`src/rtl/memory_stage.sv`:
```
// MEM stage of the RV32 pipeline: data-memory request/ready handshake, branch/jump
// resolution and the MEM/WB pipeline register.
module memory_stage #(
  parameter int unsigned WAIT_MAX = 16
) (
  input  logic        clk,
  input  logic        n_rst,
  input  logic        in_valid,
  input  logic        in_halt,
  input  logic [4:0]  in_rd,
  input  logic        in_dread,
  input  logic [1:0]  in_dwrite,
  input  logic [1:0]  in_reg_wr_src,
  input  logic        in_branch_pol,
  input  logic [1:0]  in_pc_ctrl,
  input  logic [31:0] in_pc,
  input  logic [31:0] in_rdat2,
  input  logic [31:0] in_alu_out,
  input  logic        in_alu_zero,
  input  logic [31:0] in_pc_plus_imm,
  input  logic        wb_flush,
  output logic        dmem_req,
  output logic        dmem_wen,
  output logic [31:0] dmem_addr,
  output logic [31:0] dmem_wdata,
  output logic [3:0]  dmem_strb,
  input  logic [31:0] dmem_rdata,
  input  logic        dmem_ready,
  output logic        mem_stall,
  output logic        redirect,
  output logic [31:0] redirect_pc,
  output logic        wb_valid,
  output logic        wb_halt,
  output logic        wb_err,
  output logic [4:0]  wb_rd,
  output logic [1:0]  wb_reg_wr_src,
  output logic [31:0] wb_alu_out,
  output logic [31:0] wb_mem_data,
  output logic [31:0] wb_pc_plus_4
);

  localparam int unsigned CntW = (WAIT_MAX > 1) ? $clog2(WAIT_MAX) : 1;

  typedef enum logic [0:0] {StIdle, StWait} state_t;

  state_t          state_q, state_d;
  logic [CntW-1:0] wait_cnt_q, wait_cnt_d;
  logic            halted_q;

  logic       live, acc, is_load, misaligned, aligned_acc, abort;
  logic       load_done, err, halt_commit;
  logic [1:0] size;

  // Reset is folded into live so no request, stall or redirect escapes while n_rst is low.
  assign live        = n_rst & in_valid & ~halted_q;
  assign is_load     = in_dread;
  assign size        = is_load ? 2'd3 : in_dwrite;
  assign acc         = live & (in_dread | (in_dwrite != 2'd0));
  assign aligned_acc = acc & ~misaligned;
  assign abort       = aligned_acc & (state_q == StWait) & ~dmem_ready &
                       (wait_cnt_q == CntW'(WAIT_MAX - 1));
  assign mem_stall   = aligned_acc & ~(dmem_ready | abort);
  assign load_done   = aligned_acc & is_load & dmem_ready;
  assign err         = acc & (misaligned | abort);
  assign halt_commit = live & in_halt & ~mem_stall & ~wb_flush;

  assign dmem_req  = aligned_acc;
  assign dmem_wen  = aligned_acc & ~is_load;
  assign dmem_addr = in_alu_out;

  always_comb begin
    misaligned = 1'b0;
    case (size)
      2'd3:    misaligned = (in_alu_out[1:0] != 2'b00);
      2'd2:    misaligned = in_alu_out[0];
      default: misaligned = 1'b0;
    endcase
  end

  always_comb begin
    dmem_strb  = 4'b0000;
    dmem_wdata = in_rdat2;
    if (!is_load) begin
      case (in_dwrite)
        2'd1: begin
          dmem_strb  = 4'b0001 << in_alu_out[1:0];
          dmem_wdata = {4{in_rdat2[7:0]}};
        end
        2'd2: begin
          dmem_strb  = in_alu_out[1] ? 4'b1100 : 4'b0011;
          dmem_wdata = {2{in_rdat2[15:0]}};
        end
        2'd3:    dmem_strb = 4'b1111;
        default: dmem_strb = 4'b0000;
      endcase
    end
  end

  always_comb begin
    redirect    = 1'b0;
    redirect_pc = in_pc_plus_imm;
    if (live && !mem_stall) begin
      case (in_pc_ctrl)
        2'd1:    redirect = in_alu_zero ^ in_branch_pol;
        2'd2:    redirect = 1'b1;
        2'd3: begin
          redirect    = 1'b1;
          redirect_pc = {in_alu_out[31:1], 1'b0};
        end
        default: redirect = 1'b0;
      endcase
    end
  end

  always_comb begin
    state_d    = state_q;
    wait_cnt_d = wait_cnt_q;
    case (state_q)
      StIdle: begin
        if (aligned_acc && !dmem_ready) begin
          state_d    = StWait;
          wait_cnt_d = '0;
        end
      end
      StWait: begin
        wait_cnt_d = wait_cnt_q + 1'b1;
        if (!aligned_acc || dmem_ready || abort) state_d = StIdle;
      end
      default: state_d = StIdle;
    endcase
  end

  always_ff @(posedge clk or negedge n_rst) begin
    if (!n_rst) begin
      state_q       <= StIdle;
      wait_cnt_q    <= '0;
      halted_q      <= 1'b0;
      wb_valid      <= 1'b0;
      wb_halt       <= 1'b0;
      wb_err        <= 1'b0;
      wb_rd         <= '0;
      wb_reg_wr_src <= '0;
      wb_alu_out    <= '0;
      wb_mem_data   <= '0;
      wb_pc_plus_4  <= '0;
    end else begin
      state_q    <= state_d;
      wait_cnt_q <= wait_cnt_d;
      if (halt_commit) halted_q <= 1'b1;
      if (wb_flush || mem_stall) wb_valid <= 1'b0;
      else                       wb_valid <= live;
      wb_halt       <= in_halt;
      wb_err        <= err;
      wb_rd         <= in_rd;
      wb_reg_wr_src <= in_reg_wr_src;
      wb_alu_out    <= in_alu_out;
      wb_mem_data   <= load_done ? dmem_rdata : 32'h0;
      wb_pc_plus_4  <= in_pc + 32'd4;
    end
  end

endmodule

```
`config.mk`:
```
export PLATFORM = ihp-sg13g2
export DESIGN_NAME = memory_stage
export DESIGN_NICKNAME = d
export VERILOG_FILES = /design/src/rtl/memory_stage.sv
export SDC_FILE = /design/constraint.sdc
export NUM_CORES = 1
export LEC_CHECK = 0
export BUFFER_PORTS_ARGS = -buffer_cell sg13g2_buf_2
export CAP_MARGIN = 15
export CORE_MARGIN = 24
export CORE_UTILIZATION = 46
export CTS_CLUSTER_DIAMETER = 200
export DETAILED_ROUTE_END_ITERATION = 6
export PLACE_DENSITY = 0.94
export SETUP_SLACK_MARGIN = 0.3
export SYNTH_ARGS = -nofsm -noshare
export SYNTH_HDL_FRONTEND = slang
export SYNTH_SLANG_ARGS = --single-unit
```
`constraint.sdc`:
```
create_clock -name clk -period 3.7 [get_ports clk]
set_input_delay 0.74 -clock clk [delete_from_list [all_inputs] [get_ports clk]]
set_output_delay 0.74 -clock clk [all_outputs]
set_load 0.005 [all_outputs]
```
# Word level (Yosys, flattened, before mapping)
# Cells that the tools add are included.
# totals
register_bits	112
latchBits	0
mem_bits_rw	0
romBits	0
wordCells	80
n_memories	0
# classes
n_addsub	2
mul	0
div_mod_pow	0
order_cmp	0
n_eq_ne	10
shifts	1
mux	18
bitwise_logic	27
reduce_logical	11
# op_table
op	n
32-bit two-way mux	4
32-bit case mux with 2 select lines	1
32-bit by 3-bit adder with 32-bit output (second input constant)	1
1-bit AND	15
2-bit equality test (second input constant)	6
4-bit two-way mux	3
4-bit case mux with 3 select lines	1
1-bit inverter	8
4-bit case mux with 2 select lines	1
1-bit case mux with 2 select lines	3
4-bit by 1-bit adder with 4-bit output (second input constant)	1
2-bit by 1-bit equality test with 1-bit output (second input constant)	2
4-bit equality test (second input constant)	1
1-bit two-way mux	4
2-bit nonzero test	2
1-bit by 2-bit left shift with 4-bit output (first input constant)	1
1-bit logical NOT	3
1-bit logical OR	3
1-bit OR	3
1-bit logical AND	2
2-bit two-way mux	1
2-bit != test (second input constant)	1
2-bit OR reduction	1
1-bit bitwise XOR	1

# Depth between registers and ports, before layout
# Gate-level depths: netlist of the first run.
# depth
word_depth	14
ltp_mapped	8
mapped_depth_nobuf	5

# Worst setup path before layout of the first run
# Ideal clock, no wire load.
# synth_path
kind	input port to output port
start	input in_dwrite[0]
end	output redirect_pc[10]
arrival_ns	1.742
path_slack_ns	1.218
cell_stages	8
path_buffers	3
cell_sequence	buf_2 o21ai_1 a21oi_1 nor4_2 or3_1 buf_8 buf_16 mux2_1
# synth_via
elab_chain_cells	14
# synth_lines
element	line_no	rtl
start, declared	12	input logic [1:0] in_dwrite,
2-bit two-way mux	57	assign size = is_load ? 2'd3 : in_dwrite;
2-bit equality test	73	case (size)
1-bit case mux with 2 select lines	73	
1-bit inverter	59	assign aligned_acc = acc & ~misaligned;
1-bit AND (*)	59	
1-bit AND (3 in a row)	60	assign abort = aligned_acc & (state_q == StWait) & ~dmem_ready &
1-bit OR	62	assign mem_stall = aligned_acc & ~(dmem_ready | abort);
1-bit inverter	62	
1-bit AND (*)	62	
named net mem_stall	29	output logic mem_stall,
1-bit logical NOT (*)	102	if (live && !mem_stall) begin
1-bit logical AND (*)	102	
32-bit two-way mux (*)	102	
end, declared	31	output logic [31:0] redirect_pc,
# Mark *: on every way through the listed nets, which the timed path passes. The rest lies on a longest branch.

# Final worst setup path of the first run
# layout_path
start	input n_rst
end	output redirect_pc[6]
# layout_via
elab_chain_cells	13
# layout_lines
element	line_no	rtl
start, declared	7	input logic n_rst,
1-bit AND (*) (2 in a row)	55	assign live = n_rst & in_valid & ~halted_q;
1-bit AND	58	assign acc = live & (in_dread | (in_dwrite != 2'd0));
1-bit AND	59	
1-bit AND (3 in a row)	60	
1-bit OR	62	
1-bit inverter	62	
1-bit AND	62	
1-bit logical NOT	102	
1-bit logical AND (*)	102	
32-bit two-way mux (*)	102	
# Mark *: on every way between the ends. The rest lies on a longest branch, timed or not.

==> flow_results.xml, run 1 <==
<?xml version="1.0" encoding="UTF-8"?>
<metrics>
  <group name="routing">
    <metric name="wl_per_cell" unit="um">37.68</metric>
    <metric name="final_antenna_net_count" unit="">0</metric>
    <metric name="detail_route.wirelength.metal2" unit="mm">16.43</metric>
    <metric name="drtPass1Iterations" unit="">4</metric>
    <metric name="drt-vias-per-instance" unit="">5.379</metric>
    <metric name="detail_route.wirelength" unit="mm">29.43</metric>
    <metric name="metal3_length" unit="mm">12.33</metric>
    <metric name="dr.first_iter.drc_count" unit="">276</metric>
    <metric name="route.detailed.drc" unit="">0</metric>
    <metric name="metal4RoutedLength" unit="um">654</metric>
    <metric name="num_vias" unit="">4201</metric>
  </group>
  <group name="timing">
    <metric name="tightest_slew" unit="ns">0.4992</metric>
    <metric name="finalWorstPathRequiredPeriod" unit="ns">3.133</metric>
    <metric name="setup_viol" unit="">0</metric>
    <metric name="min_period_over_period" unit="%">84.68</metric>
    <metric name="finalHoldViolations" unit="">0</metric>
    <metric name="setup_tns" unit="ns">0</metric>
    <metric name="achievable-frequency" unit="MHz">319.1</metric>
    <metric name="fanout_violations" unit="">1</metric>
    <metric name="finalWorstSetupSlack" unit="ns">0.5667</metric>
    <metric name="worst_slew_margin_rel" unit="%">80.09</metric>
    <metric name="clock_skew" unit="ns">0.003899</metric>
    <metric name="rsz_0062_raised_after_global_routing" unit="">false</metric>
    <metric name="timing_max_transition_violations_final" unit="">0</metric>
  </group>
  <group name="final_layout">
    <metric name="utilization" unit="%">67.96</metric>
    <metric name="final_common_cell" unit="">sg13g2_buf_2</metric>
    <metric name="layout-area-overhead-vs-synth" unit="%">41.82</metric>
    <metric name="layout_common_cells" unit="">sg13g2_buf_2, sg13g2_dfrbpq_1, sg13g2_mux2_1</metric>
    <metric name="final_net_count" unit="">963</metric>
    <metric name="layout-drive-gt1-share" unit="%">52.75</metric>
    <metric name="n_antenna_cell" unit="">0</metric>
  </group>
  <group name="clock_network">
    <metric name="cts_resized" unit="">0</metric>
    <metric name="post-cts-setup-buffer-count" unit="">0</metric>
    <metric name="clk_path_buf_depth" unit="">2</metric>
    <metric name="number_of_hold_repair_buffers_added_at_the_cts_stage" unit="">0</metric>
    <metric name="tritoncts" unit="">done</metric>
    <metric name="cts_made_buffers" unit="">17</metric>
    <metric name="path_clk_slew" unit="ns">0.04</metric>
    <metric name="clk_latency" unit="ns">0.34</metric>
    <metric name="cts.sink_count" unit="">112</metric>
    <metric name="cts_root_buffer" unit="">sg13g2_buf_4</metric>
    <metric name="htreeDepth" unit="">4</metric>
  </group>
  <group name="power_and_ir_drop">
    <metric name="vdd_drop_max" unit="V">0.001852</metric>
    <metric name="finalPower" unit="uW">2556</metric>
    <metric name="leakagePower" unit="uW">0.4660</metric>
    <metric name="powerDensity" unit="nW/um2">206.4</metric>
  </group>
  <group name="die">
    <metric name="num_rows" unit="">35</metric>
    <metric name="die_h" unit="um">185.8</metric>
    <metric name="die_area" unit="um2">34520</metric>
    <metric name="io_pins" unit="">390</metric>
    <metric name="core" unit="um2">18230</metric>
    <metric name="start_util" unit="%">47.92</metric>
    <metric name="floorplan.die.width" unit="um">185.8</metric>
    <metric name="tap_cells" unit="">0</metric>
  </group>
  <group name="synthesis">
    <metric name="netlist.top_cell.by_area" unit="">sg13g2_dfrbpq_1</metric>
    <metric name="post_synthesis_area_per_instance" unit="um2">22.17</metric>
    <metric name="synth_seq_area_share" unit="%">62.82</metric>
    <metric name="synth.yosys.warnings" unit="">1</metric>
    <metric name="number_of_cells_produced_by_synthesis" unit="">394</metric>
    <metric name="mappedNetlistNets" unit="">574</metric>
    <metric name="flip_flop_and_latch_count_after_synthesis" unit="">112</metric>
    <metric name="ys_types" unit="">29</metric>
    <metric name="post_synth_main_area_contributors" unit="">sg13g2_dfrbpq_1, sg13g2_mux2_1, sg13g2_and2_1</metric>
    <metric name="area_of_the_mapped_netlist" unit="um2">8735</metric>
    <metric name="synth_top_cell_area_share" unit="%">62.82</metric>
  </group>
  <group name="worst_setup_path">
    <metric name="critical_path_class" unit="">primary input to output pin</metric>
    <metric name="cp_max_fo" unit="">8</metric>
    <metric name="worstPathRequired" unit="ns">2.96</metric>
    <metric name="startpoint_type" unit="">primary input</metric>
    <metric name="category_of_the_worst_setup_path_capture_point" unit="">output pin</metric>
    <metric name="crit_arrival" unit="ns">2.39</metric>
  </group>
  <group name="outcome">
    <metric name="status" unit="">finished, violations left</metric>
    <metric name="failed_checks" unit="">max-fanout violations</metric>
  </group>
  <group name="placed_design">
    <metric name="detailedPlacementHpwl" unit="mm">25.67</metric>
    <metric name="placement.io_buffers" unit="">389</metric>
    <metric name="pre_cts_ws" unit="ns">0.5501</metric>
    <metric name="globalplace.congestion" unit="">0.6140</metric>
  </group>
  <group name="min_path">
    <metric name="worst_hold_path_type" unit="">register to register</metric>
  </group>
  <group name="global_route">
    <metric name="via_count_of_the_first_global_routing_pass" unit="">4262</metric>
    <metric name="grt_util_all_layers" unit="%">10.85</metric>
    <metric name="global_route_wire_length_before_repair" unit="mm">39.17</metric>
    <metric name="grt_start_max_net_pins" unit="">17</metric>
    <metric name="overflow" unit="">0</metric>
    <metric name="grt_antenna_before_repair" unit="">0</metric>
  </group>
  <group name="run">
    <metric name="max_cap_violations" unit="">0</metric>
  </group>
</metrics>
[cell usage after synthesis (all sizes together)]
cell type	instances
dfrbpq	112
nor2b	4
nand2	24
nor4	3
nand3b	2
or2	1
and2	38
and4	4
and3	3
nand3	12
or3	1
a21o	4
a22oi	8
nand4	4
buf	54
nor3	5
nand2b	3
inv	4
nor2	5
mux2	48
xnor2	22
o21ai	15
a21oi	9
xor2	9
[through the flow]
stage / hold WS (ns) / instances / instance area [um2]
floorplan: 0.2625 / 394 / 8735
global placement: 0.2727 / 764 / 12000
detailed placement: 0.2767 / 764 / 12000
CTS: 0.2874 / 781 / 12390
global route: 0.2917 / 781 / 12390
finish: 0.2882 / 781 / 12390
[routing by layer]
metal	global-route usage [%]	vias to the layer above	share of wire, %
Metal1	-	2155	-
Metal2	28.50	1955	56
Metal3	16.06	89	42
Metal4	0.3145	2	2.2
Metal5	0	-	0.014
[cells by family (layout without fill, tap and decap cells)]
| kind of cell | Yosys count | after routing | share of synthesized area (%) |
|---|---|---|---|
| AOI/OAI and AO/OA | 36 | 36 | 4.068 |
| DFF | 112 | 112 | 62.82 |
| xor gates and xnor gates | 31 | 31 | 5.152 |
| and+or+nand+nor | 109 | 109 | 11.70 |
| muxes | 48 | 48 | 9.971 |
| buffers and inverters | 58 | 445 | 6.294 |
[cell type report]
cell class,count,area (um2)
timing repair buffer,424,3788
multi-input combinational,224,2698
fill,824,5839
sequential,112,5487
inverter,4,21.77
clock buffer,17,391.9
[power by group]
| part | switching [uW] | internal (uW) |
|---|---|---|
| registers | 11.6 | 1660 |
| clock network | 275 | 326 |
| logic | 129 | 149 |
[registers in the layout, summed over array words and instances, names as in the netlist]
register / cells
halted_q: 1
state_q: 1
wait_cnt_q: 4
wb_alu_out: 32
wb_err: 1
wb_halt: 1
wb_mem_data: 32
wb_pc_plus_4: 32
wb_rd: 5
wb_reg_wr_src: 2
wb_valid: 1
[worst paths after layout]
path / slack, ns / startpoint / cells after the start / endpoint
setup reg to reg: 2.17 / halted_q$_DFFE_PN0P_ / 5 / wb_mem_data[14]$_DFF_PN0_
hold reg to reg: 0.29 / halted_q$_DFFE_PN0P_ / 1 / halted_q$_DFFE_PN0P_
setup / recovery: 0.57 / n_rst / 8 / redirect_pc[6]
hold / removal: 0.29 / halted_q$_DFFE_PN0P_ / 1 / halted_q$_DFFE_PN0P_
min in group asynchronous: 0.65 / n_rst / 1 / wb_pc_plus_4[21]$_DFF_PN0_
max in group asynchronous: 1.38 / n_rst / 9 / wb_mem_data[5]$_DFF_PN0_
[critical path, stage by stage]
cell             delay, ns
sg13g2_buf_2          0.12
sg13g2_nand3b_1       0.22
sg13g2_or2_1          0.21
sg13g2_nor4_2         0.24
sg13g2_or3_1          0.34
sg13g2_buf_1          0.22
sg13g2_mux2_1         0.21
sg13g2_buf_2          0.09
Power figures use the tool's default switching activity.
==> run 2, diff against run 1 <==
--- a/config.mk
+++ b/config.mk
@@ -8,10 +8,10 @@
 export BUFFER_PORTS_ARGS = -buffer_cell sg13g2_buf_2
 export CAP_MARGIN = 15
 export CORE_MARGIN = 24
-export CORE_UTILIZATION = 46
+export CORE_UTILIZATION = 38
 export CTS_CLUSTER_DIAMETER = 200
 export DETAILED_ROUTE_END_ITERATION = 6
-export PLACE_DENSITY = 0.94
+export PLACE_DENSITY = 0.83
 export SETUP_SLACK_MARGIN = 0.3
 export SYNTH_ARGS = -nofsm -noshare
 export SYNTH_HDL_FRONTEND = slang
==> constraint.sdc (replaced) <==
create_clock -name clk -period 2.55 [get_ports clk]
set_input_delay 0.51 -clock clk [delete_from_list [all_inputs] [get_ports clk]]
set_output_delay 0.51 -clock clk [all_outputs]
set_load 0.005 [all_outputs]
==> flow_results.xml, run 2 (synthesis results as in run 1) <==
<?xml version="1.0" encoding="UTF-8"?>
<metrics>
  <group name="outcome">
    <metric name="status" unit="">finished, violations left</metric>
    <metric name="failed_checks" unit="">max-fanout violations</metric>
  </group>
  <group name="worst_setup_path">
    <metric name="critical_path.most_common_cell" unit="">sg13g2_buf_2</metric>
    <metric name="critical_path_class" unit="">primary input to output pin</metric>
    <metric name="cp_max_fo" unit="">8</metric>
    <metric name="startpoint_type" unit="">primary input</metric>
    <metric name="crit_arrival" unit="ns">1.72</metric>
    <metric name="critPathMaxStageDelay" unit="ns">0.22</metric>
    <metric name="category_of_the_worst_setup_path_capture_point" unit="">output pin</metric>
    <metric name="crit_chain" unit="">buf_16 &gt; nand3b_1 &gt; buf_4 &gt; or2_1 &gt; nor4_2 &gt; or3_2 &gt; buf_2 &gt; buf_8 &gt; mux2_1 &gt; buf_2</metric>
    <metric name="bufs_and_invs_on_worst_path" unit="">5</metric>
    <metric name="cell_class_contributing_the_biggest_share_of_worst_path_delay" unit="">simple AND/OR/NAND/NOR gates</metric>
    <metric name="crit_slowest_cell" unit="">sg13g2_or3_2</metric>
    <metric name="worstPathRequired" unit="ns">2.04</metric>
  </group>
  <group name="timing">
    <metric name="finalHoldViolations" unit="">0</metric>
    <metric name="timing_max_transition_violations_final" unit="">0</metric>
    <metric name="worst_slew_margin_rel" unit="%">80.62</metric>
    <metric name="min_period_over_period" unit="%">87.48</metric>
    <metric name="fanout_violations" unit="">1</metric>
    <metric name="clock_skew" unit="ns">0.002358</metric>
    <metric name="setup_viol" unit="">0</metric>
    <metric name="setup_tns" unit="ns">0</metric>
    <metric name="hold-worst-slack" unit="ns">0.2866</metric>
    <metric name="achievable-frequency" unit="MHz">448.3</metric>
    <metric name="finalWorstPathRequiredPeriod" unit="ns">2.231</metric>
    <metric name="rsz_0062_raised_after_global_routing" unit="">true</metric>
    <metric name="tightest_slew" unit="ns">0.4858</metric>
  </group>
  <group name="run">
    <metric name="max_cap_violations" unit="">0</metric>
  </group>
  <group name="clock_network">
    <metric name="path_clk_slew" unit="ns">0.03</metric>
    <metric name="clk_path_buf_depth" unit="">2</metric>
    <metric name="tritoncts" unit="">done</metric>
    <metric name="htreeDepth" unit="">4</metric>
    <metric name="cts.sink_count" unit="">112</metric>
    <metric name="cts_made_buffers" unit="">17</metric>
    <metric name="clk_latency" unit="ns">0.29</metric>
    <metric name="cts_root_buffer" unit="">sg13g2_buf_8</metric>
    <metric name="number_of_hold_repair_buffers_added_at_the_cts_stage" unit="">0</metric>
  </group>
  <group name="routing">
    <metric name="drt-vias-per-instance" unit="">5.204</metric>
    <metric name="final_antenna_net_count" unit="">0</metric>
    <metric name="drtPass1Iterations" unit="">4</metric>
    <metric name="dr.first_iter.drc_count" unit="">234</metric>
    <metric name="route.detailed.drc" unit="">0</metric>
    <metric name="num_vias" unit="">4116</metric>
    <metric name="wl_per_cell" unit="um">36.10</metric>
    <metric name="detail_route.wirelength" unit="mm">28.56</metric>
  </group>
  <group name="final_layout">
    <metric name="biggestRegsByFlops" unit="">wb_alu_out (32), wb_mem_data (32), wb_pc_plus_4 (32)</metric>
    <metric name="multi_input_comb_area" unit="um2">2705</metric>
    <metric name="final_common_cell" unit="">sg13g2_buf_2</metric>
    <metric name="final_net_count" unit="">973</metric>
    <metric name="layout_common_cells" unit="">sg13g2_buf_2, sg13g2_dfrbpq_1, sg13g2_mux2_1</metric>
    <metric name="n_antenna_cell" unit="">0</metric>
    <metric name="layout.filler_cells" unit="">1140</metric>
    <metric name="area.sequential" unit="um2">5487</metric>
    <metric name="layout-area-overhead-vs-synth" unit="%">47.94</metric>
    <metric name="layout-drive-gt1-share" unit="%">52.84</metric>
  </group>
  <group name="die">
    <metric name="die_h" unit="um">199.6</metric>
    <metric name="core" unit="um2">22290</metric>
    <metric name="start_util" unit="%">39.19</metric>
    <metric name="io_pins" unit="">390</metric>
    <metric name="floorplan.die.width" unit="um">199.6</metric>
    <metric name="num_rows" unit="">39</metric>
    <metric name="die_area" unit="um2">39840</metric>
    <metric name="tap_cells" unit="">0</metric>
  </group>
  <group name="placed_design">
    <metric name="detailedPlacementHpwl" unit="mm">25.08</metric>
    <metric name="globalplace.congestion" unit="">0.6567</metric>
    <metric name="placement.io_buffers" unit="">389</metric>
  </group>
  <group name="power_and_ir_drop">
    <metric name="powerDensity" unit="nW/um2">328.6</metric>
    <metric name="vdd_drop_max" unit="V">0.003042</metric>
    <metric name="leakagePower" unit="uW">0.6949</metric>
  </group>
  <group name="global_route">
    <metric name="grt_antenna_before_repair" unit="">0</metric>
    <metric name="grt_start_max_net_pins" unit="">17</metric>
    <metric name="via_count_of_the_first_global_routing_pass" unit="">4388</metric>
    <metric name="grt_util_all_layers" unit="%">9.256</metric>
    <metric name="global_route_wire_length_before_repair" unit="mm">38.94</metric>
    <metric name="overflow" unit="">0</metric>
  </group>
  <group name="min_path">
    <metric name="worst_hold_path_type" unit="">register to register</metric>
  </group>
</metrics>
[run 2: worst paths after layout]
| path | from | end | slack, ns | depth (start not counted) |
|---|---|---|---|---|
| worst max-delay path | n_rst | redirect_pc[8] | 0.32 | 10 |
| worst min-delay path | halted_q$_DFFE_PN0P_ | halted_q$_DFFE_PN0P_ | 0.29 | 1 |
| max in group asynchronous | n_rst | wb_alu_out[18]$_DFF_PN0_ | 0.70 | 8 |
| worst max register to register | halted_q$_DFFE_PN0P_ | wb_mem_data[3]$_DFF_PN0_ | 1.23 | 8 |
| min in group asynchronous | n_rst | wb_pc_plus_4[21]$_DFF_PN0_ | 0.57 | 2 |
| worst min register to register | halted_q$_DFFE_PN0P_ | halted_q$_DFFE_PN0P_ | 0.29 | 1 |
[run 2: timing repair]
action,4_1_cts,5_1_grt
pin swaps,2,4
resized for setup,3,5
setup buffers,3,2
endpoints found under the setup margin,32,27
[run 2: worst register-to-register path: stages (launching register included)]
cell             delay, ns
sg13g2_dfrbpq_1       0.18
sg13g2_nand3b_1       0.11
sg13g2_buf_4          0.09
sg13g2_buf_1          0.09
sg13g2_nor4_1         0.13
sg13g2_buf_1          0.17
sg13g2_buf_1          0.13
sg13g2_buf_1          0.17
sg13g2_and2_1         0.12
[run 2: stage by stage]
stage | cells | total power (uW) | area [um2] | utilization, % | setup slack [ns]
5_1_grt | 791 | 4370 | 12920 | 57.97 | 0.2547
2_1_floorplan | 394 | 2576 | 8735 | - | 0.5276
3_3_place_gp | 769 | 2850 | 12060 | 54.12 | 0.1204
3_5_place_dp | 769 | 2859 | 12060 | 54.12 | 0.08030
4_1_cts | 789 | 4273 | 12860 | 57.67 | 0.2989
6_report | 791 | 4247 | 12920 | 57.97 | 0.3193
[run 2: power by group]
part | internal, uW | switching [uW]
registers | 2420 | 16.8
logic | 223 | 185
clock network | 938 | 463
[run 2: final cells by class]
| class | count | area share (%) |
|---|---|---|
| repair buffers | 434 | 30.64 |
| clock buffers | 17 | 5.799 |
| multi-input cells | 224 | 20.94 |
| flip-flops and latches | 112 | 42.46 |
| inverters | 4 | 0.1685 |
[run 2: layer usage]
layer | GRT usage [%] | vias to the layer above | routed length [um]
Metal4 | 0 | 2 | 197
Metal5 | 0 | - | 22
Metal3 | 14.69 | 46 | 12540
Metal1 | - | 2180 | -
Metal2 | 23.24 | 1888 | 15790
==> run 3, diff against run 2 <==
--- a/config.mk
+++ b/config.mk
@@ -7,7 +7,6 @@
 export LEC_CHECK = 0
 export BUFFER_PORTS_ARGS = -buffer_cell sg13g2_buf_2
 export CAP_MARGIN = 15
-export CORE_MARGIN = 24
 export CORE_UTILIZATION = 38
 export CTS_CLUSTER_DIAMETER = 200
 export DETAILED_ROUTE_END_ITERATION = 6
==> flow_results.xml, run 3 (synthesis results as in run 1) <==
<?xml version="1.0" encoding="UTF-8"?>
<metrics>
  <group name="outcome">
    <metric name="status" unit="">finished, violations left</metric>
    <metric name="failed_checks" unit="">max-fanout violations</metric>
  </group>
  <group name="power_and_ir_drop">
    <metric name="power_report.internal_total" unit="uW">3580</metric>
    <metric name="vdd_drop_max" unit="V">0.003363</metric>
    <metric name="finalPower" unit="uW">4242</metric>
    <metric name="leakagePower" unit="uW">0.6921</metric>
    <metric name="power_frac_comb" unit="%">9.5</metric>
    <metric name="power.switching" unit="uW">661.6</metric>
    <metric name="clock_power_share" unit="%">33.1</metric>
    <metric name="powerDensity" unit="nW/um2">327.9</metric>
    <metric name="sequential_power_share" unit="%">57.5</metric>
    <metric name="switching_share" unit="%">15.59</metric>
  </group>
  <group name="timing">
    <metric name="rsz_0062_raised_after_global_routing" unit="">true</metric>
    <metric name="tightest_slew" unit="ns">0.5628</metric>
    <metric name="finalWorstPathRequiredPeriod" unit="ns">2.166</metric>
    <metric name="achievable-frequency" unit="MHz">461.6</metric>
    <metric name="timing_max_transition_violations_final" unit="">0</metric>
    <metric name="clock_skew" unit="ns">0.004181</metric>
    <metric name="setup_viol" unit="">0</metric>
    <metric name="worst_slew_margin_rel" unit="%">77.55</metric>
    <metric name="fanout_violations" unit="">1</metric>
    <metric name="min_period_over_period" unit="%">84.95</metric>
    <metric name="finalHoldViolations" unit="">0</metric>
    <metric name="setup_tns" unit="ns">0</metric>
  </group>
  <group name="die">
    <metric name="die_h" unit="um">186.6</metric>
    <metric name="die_area" unit="um2">34820</metric>
    <metric name="floorplan.die.width" unit="um">186.6</metric>
    <metric name="start_util" unit="%">39.19</metric>
    <metric name="core" unit="um2">22290</metric>
    <metric name="io_pins" unit="">390</metric>
    <metric name="tap_cells" unit="">0</metric>
    <metric name="num_rows" unit="">39</metric>
  </group>
  <group name="placed_design">
    <metric name="placement.io_buffers" unit="">389</metric>
    <metric name="detailedPlacementHpwl" unit="mm">22.47</metric>
    <metric name="dpl.cell_count" unit="">771</metric>
    <metric name="globalplace.congestion" unit="">0.5836</metric>
  </group>
  <group name="worst_setup_path">
    <metric name="crit_chain" unit="">buf_4 &gt; nand3b_1 &gt; or2_1 &gt; nor4_2 &gt; or3_2 &gt; buf_16 &gt; buf_2 &gt; mux2_1 &gt; buf_2</metric>
    <metric name="critical_path_class" unit="">primary input to output pin</metric>
    <metric name="category_of_the_worst_setup_path_capture_point" unit="">output pin</metric>
    <metric name="cp_max_fo" unit="">7</metric>
    <metric name="startpoint_type" unit="">primary input</metric>
    <metric name="critical_path.most_common_cell" unit="">sg13g2_buf_2</metric>
    <metric name="crit_arrival" unit="ns">1.66</metric>
    <metric name="critPathMaxStageDelay" unit="ns">0.18</metric>
    <metric name="worstPathRequired" unit="ns">2.04</metric>
    <metric name="crit_slowest_cell" unit="">sg13g2_nor4_2</metric>
  </group>
  <group name="clock_network">
    <metric name="tritoncts" unit="">done</metric>
    <metric name="number_of_hold_repair_buffers_added_at_the_cts_stage" unit="">0</metric>
    <metric name="clk_latency" unit="ns">0.29</metric>
    <metric name="path_clk_slew" unit="ns">0.03</metric>
    <metric name="cts_root_buffer" unit="">sg13g2_buf_8</metric>
    <metric name="htreeDepth" unit="">4</metric>
    <metric name="cts_made_buffers" unit="">17</metric>
    <metric name="clk_path_buf_depth" unit="">2</metric>
    <metric name="cts.sink_count" unit="">112</metric>
  </group>
  <group name="routing">
    <metric name="metal3_length" unit="mm">11.37</metric>
    <metric name="detail_route.wirelength.metal2" unit="mm">14.70</metric>
    <metric name="routed.top_layer" unit="">Metal4</metric>
    <metric name="num_vias" unit="">4160</metric>
    <metric name="wl_per_cell" unit="um">33.37</metric>
    <metric name="metal4RoutedLength" unit="um">364</metric>
    <metric name="dr.first_iter.drc_count" unit="">161</metric>
    <metric name="final_antenna_net_count" unit="">0</metric>
    <metric name="drt-vias-per-instance" unit="">5.253</metric>
    <metric name="detail_route.wirelength" unit="mm">26.43</metric>
    <metric name="route.detailed.drc" unit="">0</metric>
    <metric name="drtPass1Iterations" unit="">5</metric>
  </group>
  <group name="final_layout">
    <metric name="multi_input_comb_area" unit="um2">2700</metric>
    <metric name="final_net_count" unit="">974</metric>
    <metric name="layout-area-overhead-vs-synth" unit="%">48.11</metric>
    <metric name="final_common_cell" unit="">sg13g2_buf_2</metric>
    <metric name="layout.filler_cells" unit="">1158</metric>
    <metric name="area.sequential" unit="um2">5487</metric>
    <metric name="utilization" unit="%">58.04</metric>
    <metric name="layout-drive-gt1-share" unit="%">52.90</metric>
    <metric name="number_of_non_filler_instances_in_the_completed_layout" unit="">792</metric>
    <metric name="layout_common_cells" unit="">sg13g2_buf_2, sg13g2_dfrbpq_1, sg13g2_mux2_1</metric>
    <metric name="biggestRegsByFlops" unit="">wb_alu_out (32), wb_mem_data (32), wb_pc_plus_4 (32)</metric>
    <metric name="n_antenna_cell" unit="">0</metric>
  </group>
  <group name="global_route">
    <metric name="via_count_of_the_first_global_routing_pass" unit="">4411</metric>
    <metric name="grt_util_all_layers" unit="%">9.522</metric>
    <metric name="grt_antenna_before_repair" unit="">0</metric>
    <metric name="global_route_wire_length_before_repair" unit="mm">36.01</metric>
    <metric name="overflow" unit="">0</metric>
    <metric name="grt_start_max_net_pins" unit="">17</metric>
  </group>
  <group name="min_path">
    <metric name="worst_hold_path_type" unit="">register to register</metric>
  </group>
  <group name="run">
    <metric name="max_cap_violations" unit="">0</metric>
  </group>
</metrics>
[run 3: changes by cell type in the layout (fill, tap and decap cells not counted)]
cell and delta:
sg13g2_a21oi_2 -1, sg13g2_buf_2 +2, sg13g2_a21oi_1 +1, sg13g2_buf_1 -1, sg13g2_buf_4 -1, sg13g2_buf_8 +1
[run 3: worst max-delay path: cells and delay by family]
family | cells | cell delay [ns]
mux | 1 | 0.17
simple gates | 4 | 0.63
buf+inv | 4 | 0.34
[run 3: area by class of cell]
cell class / instances / area share [%]
sequential: 112 / 42.41
timing repair buffer: 435 / 30.76
multi-input combinational: 224 / 20.87
clock buffer: 17 / 5.792
inverter: 4 / 0.1683
[run 3: final timing paths]
kind	from	end	slack [ns]	cells after the start
max	n_rst	redirect_pc[10]	0.38	9
min	halted_q$_DFFE_PN0P_	halted_q$_DFFE_PN0P_	0.28	1
max reg2reg	halted_q$_DFFE_PN0P_	wb_mem_data[16]$_DFF_PN0_	1.16	5
min reg2reg	halted_q$_DFFE_PN0P_	halted_q$_DFFE_PN0P_	0.28	1
max in group asynchronous	n_rst	wb_mem_data[16]$_DFF_PN0_	0.95	6
min in group asynchronous	n_rst	wb_pc_plus_4[31]$_DFF_PN0_	0.61	2
[run 3: power groups by stage]
stage | clock network (uW) | registers [uW] | logic, uW
floorplan | 0 | 2460 | 118
global placement | 0 | 2460 | 389
detailed placement | 0 | 2460 | 395
CTS | 1420 | 2440 | 397
global route | 1480 | 2440 | 433
finish | 1400 | 2440 | 402
[run 3: metal layers]
layer   vias up  track usage (%)
Metal5        -                0
Metal4        0                0
Metal3       74            15.24
Metal2     1910            23.70
Metal1     2176                -
[run 3: what timing repair did]
action / in CTS / in global routing
setup endpoints to repair: 30 / 31
resized for setup: 2 / 11
setup buffers: 1 / 3
pin swaps: 1 / 4
[run 3: metrics by stage]
| stage | setup WS [ns] | cell area, um2 | hold slack, ns |
|---|---|---|---|
| 2_1_floorplan | 0.5276 | 8735 | 0.2625 |
| 3_3_place_gp | 0.2111 | 12050 | 0.2723 |
| 3_5_place_dp | 0.1309 | 12050 | 0.2761 |
| 4_1_cts | 0.3056 | 12810 | 0.2806 |
| 5_1_grt | 0.2727 | 12940 | 0.2771 |
| 6_report | 0.3838 | 12940 | 0.2809 |
